`config.mk`:
```
export PLATFORM = ihp-sg13g2
export DESIGN_NAME = conv_acc
export DESIGN_NICKNAME = d
export VERILOG_FILES = /design/src/rtl/conv_acc.sv
export SDC_FILE = /design/constraint.sdc
export NUM_CORES = 1
export LEC_CHECK = 0
export BUFFER_PORTS_ARGS = -buffer_cell sg13g2_buf_4
export CAP_MARGIN = 20
export CORE_UTILIZATION = 27
export CTS_CLUSTER_DIAMETER = 100
export DETAILED_ROUTE_END_ITERATION = 16
export SETUP_SLACK_MARGIN = 0.15
export SYNTH_ARGS = -nofsm -noshare
export SYNTH_HDL_FRONTEND = slang
export SYNTH_SLANG_ARGS = --single-unit
```
`constraint.sdc`:
```
create_clock -name clk -period 3.2 [get_ports clk]
set_input_delay 0.16 -clock clk [delete_from_list [all_inputs] [get_ports clk]]
set_output_delay 0.16 -clock clk [all_outputs]
set_load 0.05 [all_outputs]
```
`src/rtl/conv_acc.sv`:
```
// -----------------------------------------------------------------------------
// conv_acc - convolution accumulation stage
//
// Adds each accepted product beat (m_data1) to either a bias vector (first
// kernel pass) or a stored partial sum (later passes), lane by lane, with a
// registered one-cycle result. Final-pass results leave on m_sum/m_valid;
// intermediate results leave on s_sum/s_valid for partial-sum write-back.
// Bias and partial-sum memories are combinational-read: the address driven
// this cycle returns its data (m_data2 / m_data3) in the same cycle.
//
// Ports:
//   clk, rst_n         clock, synchronous active-low reset
//   m_data1, m_valid1  product beat in; accepted when m_valid1 && m_ready
//   m_ready            high while a job is ACTIVE
//   m_data2, m_data3   bias / partial-sum read data for m_addr2 / m_addr3
//   base2, size        bias base address and job length in beats (latched)
//   start              one-cycle job start pulse (ignored while ACTIVE)
//   first_k, last_k    pass selectors: add bias / route to m_sum (latched)
//   m_addr2, m_addr3   bias / partial-sum read addresses
//   m_sum, m_valid     final result and its one-cycle valid
//   s_sum, s_valid     intermediate result and its one-cycle valid
// -----------------------------------------------------------------------------
module conv_acc #(
    parameter int AW = 8,
    parameter int DW = 22,
    parameter int DN = 1
) (
    input  logic             clk,
    input  logic             rst_n,
    input  logic [DW*DN-1:0] m_data1,
    input  logic             m_valid1,
    output logic             m_ready,
    input  logic [DW*DN-1:0] m_data2,
    input  logic [DW*DN-1:0] m_data3,
    input  logic [AW-1:0]    base2,
    input  logic [10:0]      size,
    input  logic             start,
    input  logic             first_k,
    input  logic             last_k,
    output logic [AW-1:0]    m_addr2,
    output logic [AW-1:0]    m_addr3,
    output logic [DW*DN-1:0] m_sum,
    output logic             m_valid,
    output logic [DW*DN-1:0] s_sum,
    output logic             s_valid
);

    typedef enum logic {
        IDLE   = 1'b0,
        ACTIVE = 1'b1
    } state_t;

    state_t           state_q;
    state_t           state_d;
    logic [10:0]      cnt;
    logic [10:0]      size_reg;
    logic [AW-1:0]    base_reg;
    logic             first_reg;
    logic             last_reg;
    logic             accept;
    logic             last_beat;
    logic [DW*DN-1:0] result;

    // m_ready comes straight from the state register, so it rises the cycle
    // after start is sampled and falls the cycle after the last beat.
    assign m_ready   = (state_q == ACTIVE);
    assign accept    = m_valid1 && m_ready;
    assign last_beat = (cnt == size_reg - 11'd1);

    // ---------------------------------------------------------------- FSM
    // NOTE: sequential state uses non-blocking (<=) so every register samples
    // values from before the edge; combinational blocks use blocking (=).
    always_ff @(posedge clk) begin
        if (!rst_n) begin
            state_q <= IDLE;
        end else begin
            state_q <= state_d;
        end
    end

    // NOTE: state_d gets a default before the case so no path leaves it
    // unassigned, which would otherwise infer a latch.
    always_comb begin
        state_d = state_q;
        case (state_q)
            IDLE:    if (start && (size != 11'd0)) state_d = ACTIVE;
            ACTIVE:  if (accept && last_beat)      state_d = IDLE;
            default: state_d = IDLE;
        endcase
    end

    // ---------------------------------------------------- job registers
    always_ff @(posedge clk) begin
        if (!rst_n) begin
            cnt       <= '0;
            size_reg  <= '0;
            base_reg  <= '0;
            first_reg <= 1'b0;
            last_reg  <= 1'b0;
        end else if (state_q == IDLE && start) begin
            cnt       <= '0;
            size_reg  <= size;
            base_reg  <= base2;
            first_reg <= first_k;
            last_reg  <= last_k;
        end else if (accept) begin
            cnt <= cnt + 11'd1;
        end
    end

    // After a job cnt is left at size, so IDLE forces the idle addresses
    // instead of exposing the stale count.
    assign m_addr2 = (state_q == ACTIVE) ? base_reg + AW'(cnt) : base_reg;
    assign m_addr3 = (state_q == ACTIVE) ? AW'(cnt) : '0;

    // ---------------------------------------------------- lane adders
    // Two's-complement add truncated to DW bits wraps exactly like a signed
    // add, so no sign handling is needed here.
    for (genvar i = 0; i < DN; i++) begin : g_lane
        assign result[i*DW +: DW] = m_data1[i*DW +: DW] +
                                    (first_reg ? m_data2[i*DW +: DW]
                                               : m_data3[i*DW +: DW]);
    end

    // ---------------------------------------------------- result registers
    // Only the destination sum register loads; the other keeps its value.
    always_ff @(posedge clk) begin
        if (!rst_n) begin
            m_sum   <= '0;
            s_sum   <= '0;
            m_valid <= 1'b0;
            s_valid <= 1'b0;
        end else begin
            m_valid <= accept && last_reg;
            s_valid <= accept && !last_reg;
            if (accept && last_reg)  m_sum <= result;
            if (accept && !last_reg) s_sum <= result;
        end
    end

endmodule

```
==> metrics.md, run 1 <==
| Metric | Value |
|---|---|
| Status | `finished with violations` |
| Failing checks | `fanout limit` |
| Fin Clk Skew | `slightly above 8 ps` |
| Max Fclk | `384 MHz` |
| Commonest non-fill, non-tap cell in the layout | `buf_4` |
| CTS clock-pin slew for the worst setup and hold paths | `30 ps` |
| Worst slack, placed | `602 ps` |
| First-pass GRT wire length | `33.2 mm` |
| Die area | `just under 50000 um2` |
| Most frequent cells in the layout | `153 x buf_4, 79 x dfrbpq_1, 79 x tiehi` |
| Final hold violations | `0` |
| Post-Route WL | `~22 mm` |
| P_leak | `roughly 1400 nW` |
| Share of cells above drive strength 1 | `20.6%` |
| CP Capture Type | `flop` |
| Fillers | `between 2000 and 2500` |
| Setup TNS | `0 ps` |
| Initial core utilization | `roughly 27%` |
| CP Buf/Inv Count | `1` |
| R2r setup slk | `590 ps` |
| Net switching power | `a little under 0.6 mW` |
| RSZ-0062 raised after global routing | `false` |
| Area after DPL | `12200 um2` |
| CTS tree | `done` |
| Top FF cell, synth | `dfrbpq_1` |
| Seq pwr share | `between 40 and 50%` |
| Synth area leader | `dfrbpq_1` |
| Post-synthesis cell count | `between 600 and 700` |
| Yosys reg bits | `79` |
| Register area | `a little under 4000 um2` |
| Via count | `~4600` |
| Internal power | `between 2 and 2.5 mW` |
| Design area | `approximately 13000 um2` |
| Setup bufs post-CTS | `0` |
| Post-synth cell types | `33` |
| WS Path Type | `flop to flop` |
| Synth area leaders | `dfrbpq_1 41%, mux2_1 8.2%, xnor2_1 7.6%` |
| DRT Pass-1 Iters | `4` |
| Port buffer count | `153` |
| Smallest setup slack after layout | `between 500 and 600 ps` |
| Syn-to-layout area delta | `36.0%` |
| Max-slew violations | `0` |
| Tcrit/Tclk final | `about four fifths` |
| DR vias/cell | `5.34` |
| Hold WC Path Type | `input pin to flop` |
| Max-fanout violation count | `1` |
| # DRC | `0` |
| H-tree depth | `4` |
| Crit path arrival time | `2780 ps` |
| CP cell instances | `buf_1 > mux2_2 > nor2_2 > o21ai_1 > a221oi_1 > and3_1 > a221oi_1 > nand4_1 > and4_1 > a21o_2 > nand4_1 > a22oi_1 > nand3b_1 > nand3_1` |
| Multi-input logic area | `5220 um2` |
| Largest net degree at the start of global routing | `17` |
| Post-DRT Antenna Nets | `0` |
| I/O pin count | `approximately 150` |
| Clock power share | `36.4%` |
| Deepest clock path buffer count | `2` |
| DR iter-0 viols | `196` |
| Gr usage total | `under 10%` |
| Initial antenna violation count | `0` |
| Fin cells | `870` |
| # Taps | `0` |
| Cell Rows | `49` |
| Root buf cell | `buf_8` |
| Core ar. | `between 30000 and 40000 um2` |
| Crit path max-delay family | `simple AND/OR/NAND/NOR gates` |
| Hold_buf cts | `0` |
| Power Dens Cells | `~230 nW/um2` |
| Hold slack | `49.8 ps` |
| Synth Warn # | `1` |
| Peak per-stage delay on the critical path | `approximately 300 ps` |
| Dpl cells | `~850` |
| Register area share after synthesis | `around two fifths` |
| Critical path launch point type | `flop` |
| Logic pwr share | `between 15 and 20%` |
| Mapped cell area | `roughly 9500 um2` |
| Final setup vio count | `0` |
| Routability Congestion | `roughly 0.55` |
| Crit-path slowest cell | `a221oi_1` |
| Top cell type's share of synthesized area | `between 40% and 50%` |
| Max cap viols | `0` |
| Num CTS Buffers | `17` |
| Tmin final | `~2600 ps` |
| DR WL/cell | `24.8 um` |
| Worst-skew pair later-pin latency | `approximately 300 ps` |
| ANT cells | `0` |
| Die Ht | `223 um` |
| Worst-margin pin slew | `386 ps` |
| Gates resized, CTS repair | `0` |
| Sw Share | `20.1%` |
| Worst-path fanout max | `8` |
| Vias in the first global route | `~5100` |
| Overflow after GRT | `0` |
| Top flop regs | `m_sum: 22 flops, s_sum: 22 flops` |
| Detail Placement HPWL | `about 18 mm` |
| Worst path required time | `between 3000 and 4000 ps` |
| Die X | `around 220 um` |
| Nets | `~960` |
| Slew Limit Headroom | `a little over four fifths` |
| Worst vdd ir | `~4.6 mV` |
| Clock sink total | `79` |
| Post-Syn Area per Cell | `15.2 um2` |
-- layout make-up --
class / count / share of cell area, %
Clock buffer: 17 / 5.78
Clock inverter: 1 / 0.0420
Inverter: 14 / 0.588
Multi-Input combinational cell: 494 / 40.3
Sequential cell: 79 / 29.9
Tie cell: 79 / 4.43
Timing Repair Buffer: 186 / 19.0
-- metrics by stage --
step,utilization [%],power (mW)
floorplan,-,1.73
detailed placement,35.2,1.89
global placement,35.2,1.88
finish,37.4,2.94
CTS,37.4,2.98
global route,37.4,3.06
-- synth_stat cells, types with 2 or more instances --
| master | count |
|---|---|
| dfrbpq_1 | 79 |
| nand2_1 | 77 |
| and2_1 | 76 |
| o21ai_1 | 55 |
| xnor2_1 | 50 |
| nor2_1 | 46 |
| mux2_1 | 43 |
| buf_1 | 36 |
| a21oi_1 | 27 |
| nand3_1 | 18 |
| xor2_1 | 18 |
| inv_1 | 14 |
| nor2b_1 | 12 |
| nand2b_1 | 10 |
| a21o_1 | 7 |
| a22oi_1 | 7 |
| nand3b_1 | 7 |
| a221oi_1 | 6 |
| nand4_1 | 6 |
| nor3_1 | 6 |
| nor4_1 | 6 |
| mux2_2 | 4 |
| or2_1 | 4 |
| nor2_2 | 3 |
| and3_1 | 2 |
| and4_1 | 2 |
-- worst reg2reg max path, stage delays in order (launching register included) --
cell and delay, ps:
dfrbpq_1 290, buf_1 200, mux2_2 230, nor2_2 80, o21ai_1 90, a221oi_1 300, and3_1 190, a221oi_1 100
nand4_1 90, and4_1 270, a21o_2 160, nand4_1 140, a22oi_1 170, nand3b_1 110, nand3_1 60
-- final timing paths --
check,depth (start not counted),end,start
min,3,m_sum[19],rst_n
max reg2reg,14,m_sum[21],first_reg
max,14,m_sum[21],first_reg
min reg2reg,2,m_sum[20],m_sum[20]
-- layer usage --
layer   wire length, um  part of all wire [%]  vias up  GRT usage [%]
Metal1                -                     -     2556              -
Metal2            11200                    52     2043           13.6
Metal3            10200                    47       41           10.3
Metal4              230                   1.1        2              0
Metal5                3                 0.014        -              0
-- logic make-up (layout without fill, tap and decap cells) --
group,Yosys count,after routing,synth area share (%)
simple gates,276,276,24.8
compound gates,103,103,10.6
flops,79,79,40.6
xor+xnor,68,68,10.4
buf+inv,54,218,4.51
mux,47,47,9.03
other cells,1,79,0.0762
-- power by group through the flow --
stage | clock network [mW] | logic [mW] | registers [mW]
3_5_place_dp | 0 | 0.467 | 1.42
3_3_place_gp | 0 | 0.463 | 1.42
6_report | 1.07 | 0.465 | 1.41
2_1_floorplan | 0 | 0.281 | 1.45
5_1_grt | 1.14 | 0.514 | 1.41
4_1_cts | 1.10 | 0.469 | 1.41
No activity file was read; power rests on OpenSTA's default activity.
==> inputs of run 2 (changes only) <==
Clock period 3.2 ns to 2.6 ns, I/O delays scaled along.
==> run 2 against run 1 <==
Against the previous run: the flow still finishes with violations (fanout limit); non-clock buffer count increased by 10; count of clock-buffer cells in the layout unchanged; power increased by 24%; largest power group unchanged.
==> metrics.md, run 2 (synthesis gave the netlist of run 1 again) <==
| Metric | Value |
|---|---|
| Slew Limit Headroom | `84.4% (-0.25 points)` |
| Peak per-stage delay on the critical path | `250 ps (-50 ps)` |
| Max cap viols | `0 (unchanged)` |
| Die Ht | `223 um (unchanged)` |
| R2R depth | `14 (unchanged)` |
| Hold WC Path Type | `input pin to flop` |
| Root buf cell | `buf_8` |
| Metal3 WL | `10.3 mm (+1.5%)` |
| P_leak | `1440 nW (-0.37%)` |
| Setup TNS | `0 ps (unchanged)` |
| I/O pin count | `154 (unchanged)` |
| # Taps | `0 (unchanged)` |
| Share of cells above drive strength 1 | `21.1% (+0.56 points)` |
| Initial core utilization | `27.5% (unchanged)` |
| RSZ-0062 raised after global routing | `false` |
| HP Start | `rst_n` |
| Num CTS Buffers | `17 (unchanged)` |
| Max-slew violations | `0 (unchanged)` |
| Via count | `4672 (+0.65%)` |
| Fin cells | `880 (+1.1%)` |
| Worst hold path depth | `3 (unchanged)` |
| Worst-margin pin slew | `392 ps (+6.23 ps)` |
| Commonest non-fill, non-tap cell in the layout | `buf_4` |
| Post-DRT Antenna Nets | `0 (unchanged)` |
| CP Buf/Inv Count | `1 (unchanged)` |
| ANT cells | `0 (unchanged)` |
| Clock power share | `36.6% (+0.2 points)` |
| Max-fanout violation count | `1 (unchanged)` |
| CP cell instances | `mux2_2 > xnor2_1 > nor4_2 > buf_1 > nand2_1 > and2_1 > a221oi_1 > nand4_1 > and4_2 > a21o_2 > nand4_1 > o21ai_1 > xnor2_1 > o21ai_1` |
| Clock sink total | `79 (unchanged)` |
| Smallest setup slack after layout | `333 ps (-261 ps)` |
| Seq pwr share | `47.4% (-0.4 points)` |
| Tmin final | `2270 ps (-339 ps)` |
| Reg2reg start | `first_reg` |
| Nets | `972 (+1.0%)` |
| Busiest grt layer | `Metal2` |
| Metal4 Use GR | `0% (unchanged)` |
| CP Capture Type | `flop` |
| Sw Share | `20.5% (+0.40 points)` |
| Worst-path fanout max | `8 (unchanged)` |
| Tcrit/Tclk final | `87.2% (+5.8 points)` |
| Dpl cells | `852 (unchanged)` |
| Metal4 routed WL | `275 um (+20%)` |
| Post-Route WL | `21.8 mm (+0.84%)` |
| Hold_buf cts | `0 (unchanged)` |
| Overflow after GRT | `0 (unchanged)` |
| Top flop regs | `m_sum: 22 flops, s_sum: 22 flops` |
| Gr usage total | `5.96% (+0.031 points)` |
| Fin util | `37.7% (+0.29 points)` |
| Syn-to-layout area delta | `37.0%` |
| Logic pwr share | `15.9% (about the same)` |
| Metal2 Resource Use GR | `13.8% (+0.21 points)` |
| Max Fclk | `441 MHz (+15%)` |
| Largest net degree at the start of global routing | `17 (unchanged)` |
| Status | `finished with violations` |
| DR vias/cell | `5.31 (-0.50%)` |
| Min-Delay Endpoint | `s_sum[20]` |
| Vias in the first global route | `4919 (-2.9%)` |
| Deepest clock path buffer count | `2 (unchanged)` |
| Worst-skew pair later-pin latency | `300 ps (about the same)` |
| Port buffer count | `153 (unchanged)` |
| Metal2 Wirelength | `11.2 mm (-0.12%)` |
| CTS tree | `done` |
| Cell Rows | `49 (unchanged)` |
| Core ar. | `34700 um2 (unchanged)` |
| Critical path launch point type | `flop` |
| WS Path Type | `flop to flop` |
| Net switching power | `0.748 mW (+27%)` |
| DR iter-0 viols | `233 (+19%)` |
| CTS clock-pin slew for the worst setup and hold paths | `30 ps (about the same)` |
| Worst path required time | `2760 ps (-610 ps)` |
| Detail Placement HPWL | `18.2 mm (about the same)` |
| Metal3 Use GR | `10.3% (-0.056 points)` |
| Final hold violations | `0 (unchanged)` |
| Most frequent cells in the layout | `153 x buf_4, 79 x tiehi, 78 x dfrbpq_1` |
| DRT Pass-1 Iters | `4 (unchanged)` |
| DR WL/cell | `24.8 um (-0.30%)` |
| Final setup vio count | `0 (unchanged)` |
| Worst slack, placed | `42.9 ps (-560 ps)` |
| Internal power | `2.90 mW (+23%)` |
| Crit path max-delay family | `simple AND/OR/NAND/NOR gates` |
| Power Dens Cells | `280 nW/um2 (+23%)` |
| Fillers | `2232 (+0.090%)` |
| Routability Congestion | `0.551 (-0.47%)` |
| Fin Clk Skew | `3.93 ps (-4.13 ps)` |
| Worst vdd ir | `6.78 mV (+48%)` |
| # DRC | `0 (unchanged)` |
| Failing checks | `fanout limit` |
| H-tree depth | `4 (unchanged)` |
| First-pass GRT wire length | `33.1 mm (-0.37%)` |
| Initial antenna violation count | `0 (unchanged)` |
| Reg2reg end | `m_sum[20]` |
| R2r setup slk | `330 ps (-260 ps)` |
| Crit-path slowest cell | `dfrbpq_2` |
| Die area | `49700 um2 (unchanged)` |
| Die X | `223 um (unchanged)` |
| Crit path arrival time | `2430 ps (-350 ps)` |
run 2: cell count changes in the layout (fill, tap and decap cells not counted):
cell      delta
dfrbpq_1     -1
dfrbpq_2     +1
buf_8        +1
buf_2        +4
and4_2       +1
buf_1        +5
and4_1       -1
run 2: tightest hold or removal path, cell delays in order:
cell,delay [ps]
buf_4,80
nand3_1,50
o21ai_1,40
run 2: through the flow:
| stage | power, mW | hold slack (ps) | area (um2) |
|---|---|---|---|
| detailed placement | 2.32 | 298 | 12200 |
| finish | 3.65 | 44.2 | 13100 |
| global placement | 2.32 | 291 | 12200 |
| CTS | 3.68 | 39.5 | 13000 |
| global route | 3.80 | 42.7 | 13100 |
| floorplan | 2.13 | 295 | 10100 |
run 2: area by class of cell:
| type | count | area [um2] | area share [%] |
|---|---|---|---|
| Inverter | 14 | 76.2 | 0.584 |
| Clock inverter | 1 | 5.44 | 0.0417 |
| Clock buffer | 17 | 749 | 5.74 |
| Multi-Input combinational cell | 494 | 5220 | 40.0 |
| Sequential cell | 79 | 3870 | 29.7 |
| Tie cell | 79 | 573 | 4.39 |
| Timing Repair Buffer | 196 | 2560 | 19.6 |
run 2: worst max path at each step:
stage                     slack (ps)       from  cells past startpoint        end
after floorplan                  460  first_reg                     15  m_sum[21]
after global placement           140  first_reg                     14  s_sum[21]
after detailed placement          40  first_reg                     14  s_sum[21]
after CTS                        210  first_reg                     14  s_sum[21]
after global routing             140  first_reg                     15  m_sum[11]
final                            330  first_reg                     14  m_sum[20]
run 2: per-layer routing:
| metal | up-vias | share of wire, % |
|---|---|---|
| Metal1 | 2588 | - |
| Metal2 | 2033 | 51 |
| Metal3 | 51 | 47 |
| Metal4 | 0 | 1.3 |
| Metal5 | - | 0 |
run 2: timing repair:
action	in CTS	in global routing
gates cloned	0	0
setup buffers	1	9
pin swaps	1	9
resized for setup	1	4
setup endpoints to repair	4	11
run 2: power groups by stage:
stage,clock [mW],sequential (mW),combinational [mW]
floorplan,0,1.78,0.346
finish,1.34,1.73,0.582
global route,1.42,1.74,0.642
global placement,0,1.75,0.570
CTS,1.37,1.73,0.579
detailed placement,0,1.75,0.575
==> inputs of run 3 (changes only) <==
Clock period 2.6 ns to 2.3 ns, I/O delays scaled along.
==> run 3 against run 2 <==
Against the previous run: the run ends with fanout limit, setup timing unresolved; die area unchanged; combinational power increased by 26%; clock power increased by 12%; flip-flop and latch count unchanged; cell area increased by 4.4%; count of clock-buffer cells in the layout unchanged; fmax decreased by 4.7%; sequential share of layout area decreased by 1.2 points; cell count increased by 6.3%; register-to-register slack got worse by 410 ps; largest cell class unchanged.
==> metrics.md, run 3 (synthesis gave the netlist of run 1 again) <==
| Metric | Value |
|---|---|
| Hold WC Path Type | `input pin to flop` |
| Deepest clock path buffer count | `2 (unchanged)` |
| Die area | `49700 um2 (unchanged)` |
| R2r setup slk | `-80 ps (-410 ps)` |
| CP startpoint | `first_reg` |
| DR WL/cell | `23.8 um (-4.0%)` |
| Metal3 WL | `10.4 mm (+0.27%)` |
| Tcrit/Tclk final | `103% (+16 points)` |
| Metal4 routed WL | `429 um (+56%)` |
| P_leak | `1400 nW (-2.1%)` |
| Smallest setup slack after layout | `-77.7 ps (-411 ps)` |
| Worst-path fanout max | `5 (-3)` |
| Largest net degree at the start of global routing | `17 (unchanged)` |
| Max cap viols | `0 (unchanged)` |
| Dpl cells | `857 (+0.59%)` |
| Worst-skew pair later-pin latency | `300 ps (about the same)` |
| Fillers | `2213 (-0.85%)` |
| Register area | `3880 um2 (+0.19%)` |
| Power Dens Cells | `307 nW/um2 (+9.9%)` |
| ANT cells | `0 (unchanged)` |
| # DRC | `0 (unchanged)` |
| Multi-input logic area | `5290 um2 (+1.3%)` |
| Share of cells above drive strength 1 | `22.8% (+1.6 points)` |
| Root buf cell | `buf_8` |
| DR vias/cell | `5.16 (-2.8%)` |
| # Taps | `0 (unchanged)` |
| Max-slew violations | `0 (unchanged)` |
| Die X | `223 um (unchanged)` |
| Worst vdd ir | `3.78 mV (-44%)` |
| Overflow after GRT | `0 (unchanged)` |
| Max Fclk | `421 MHz (-4.7%)` |
| Via count | `4823 (+3.2%)` |
| Hold slack | `78.0 ps (+33.7 ps)` |
| Detail Placement HPWL | `17.9 mm (-1.6%)` |
| DR iter-0 viols | `245 (+5.2%)` |
| Slew Limit Headroom | `84.6% (+0.20 points)` |
| Gr usage total | `6.05% (+0.092 points)` |
| Worst-margin pin slew | `387 ps (-5.01 ps)` |
| Reg2reg end | `s_sum[10]` |
| H-tree depth | `4 (unchanged)` |
| Top flop regs | `m_sum: 22 flops, s_sum: 22 flops` |
| Status | `finished with violations` |
| CTS clock-pin slew for the worst setup and hold paths | `30 ps (about the same)` |
| Most frequent cells in the layout | `151 x buf_4, 85 x buf_1, 79 x tiehi` |
| Nets | `1027 (+5.7%)` |
| Final Power | `4.19 mW (+15%)` |
| RSZ-0062 raised after global routing | `true` |
| Port buffer count | `153 (unchanged)` |
| Post-Route WL | `22.2 mm (+2.0%)` |
| Failing checks | `fanout limit, setup timing` |
| Reg2reg start | `first_reg` |
| DRT Pass-1 Iters | `4 (unchanged)` |
| Post-DRT Antenna Nets | `0 (unchanged)` |
| Cell Rows | `49 (unchanged)` |
| WS Path Type | `flop to flop` |
| Routability Congestion | `0.557 (+1.1%)` |
| Design area | `13600 um2 (+4.4%)` |
| Fin Clk Skew | `6.74 ps (+2.81 ps)` |
| Clock sink total | `79 (unchanged)` |
| Vias in the first global route | `5223 (+6.2%)` |
| Fin cells | `935 (+6.3%)` |
| Worst path required time | `2480 ps (-280 ps)` |
| Core ar. | `34700 um2 (unchanged)` |
| Max-fanout violation count | `1 (unchanged)` |
| Num CTS Buffers | `17 (unchanged)` |
| CP Capture Type | `flop` |
| Initial core utilization | `27.5% (unchanged)` |
| CTS tree | `done` |
| Crit path arrival time | `2560 ps (+130 ps)` |
| First-pass GRT wire length | `33.8 mm (+2.0%)` |
| Area after DPL | `12200 um2 (+0.33%)` |
| Final hold violations | `0 (unchanged)` |
| Die Ht | `223 um (unchanged)` |
| Crit path capture | `s_sum[10]` |
| I/O pin count | `154 (unchanged)` |
| Final setup vio count | `3 (+3)` |
| Initial antenna violation count | `0 (unchanged)` |
| Tmin final | `2380 ps (+111 ps)` |
| R2R depth | `26 (+12)` |
| Syn-to-layout area delta | `43.0%` |
| Commonest non-fill, non-tap cell in the layout | `buf_4` |
| Metal2 Wirelength | `11.4 mm (+2.2%)` |
| Critical path launch point type | `flop` |
## run 3: cell count changes in the layout (fill, tap and decap cells not counted), sizes merged
cell,delta
dlygate4sd3,+1
buf,+54
## run 3: final cells by class
type                            count  area share [%]
Clock inverter                      1          0.0399
Multi-Input combinational cell    494            38.8
Clock buffer                       17            5.50
Inverter                           14           0.559
Timing Repair Buffer              251            22.4
Sequential cell                    79            28.5
Tie cell                           79            4.21
## run 3: timing repair
action | CTS | global route
endpoints found under the hold margin | 1 | 0
endpoints found under the setup margin | 18 | 24
hold buffers | 1 | 0
setup buffers | 33 | 26
gates resized for setup | 12 | 26
pin swaps | 26 | 34
## run 3: through the flow
stage / TNS (ps) / utilization [%] / setup slack, ps
after floorplan: 0 / - / 161
after global placement: 0 / 35.3 / 18.7
after detailed placement: -631 / 35.3 / -96.5
after CTS: 0 / 38.4 / 97.6
after global routing: -2240 / 39.3 / -215
final: -143 / 39.3 / -77.7
## run 3: routing by layer
metal | GRT usage (%) | up-vias | share of wire (%)
Metal4 | 0.0531 | 0 | 1.9
Metal2 | 14.1 | 2072 | 51
Metal5 | 0 | - | 0
Metal3 | 10.4 | 58 | 47
Metal1 | - | 2693 | -
## run 3: worst min path at each step
stage | start | to | slack (ps) | cells past startpoint
3_3_place_gp | rst_n | last_reg | 280 | 2
2_1_floorplan | first_k | first_reg | 280 | 3
3_5_place_dp | rst_n | last_reg | 280 | 2
5_1_grt | base2[1] | base_reg[1] | 40 | 3
4_1_cts | base2[2] | base_reg[2] | 50 | 3
6_report | base2[2] | base_reg[2] | 80 | 3
## run 3: critical path, stage by stage, from the launching register on
cell      delay, ps
dfrbpq_2        190
buf_8            80
mux2_2          180
xnor2_1         120
buf_1            90
buf_1            70
buf_1            70
buf_1            80
buf_1            70
buf_1            70
buf_1            70
buf_2            80
buf_8            70
buf_8            70
buf_1            60
buf_1            60
buf_1            60
buf_1            60
buf_1            70
buf_1            70
buf_1            60
buf_1            60
buf_1            60
buf_2            70
xor2_1          110
o21ai_1         100
and2_1          100
## run 3: where the power goes
group          internal [mW]  switching [mW]
logic                  0.359           0.376
registers               1.93          0.0266
clock network           1.04           0.454
total                   3.33           0.857
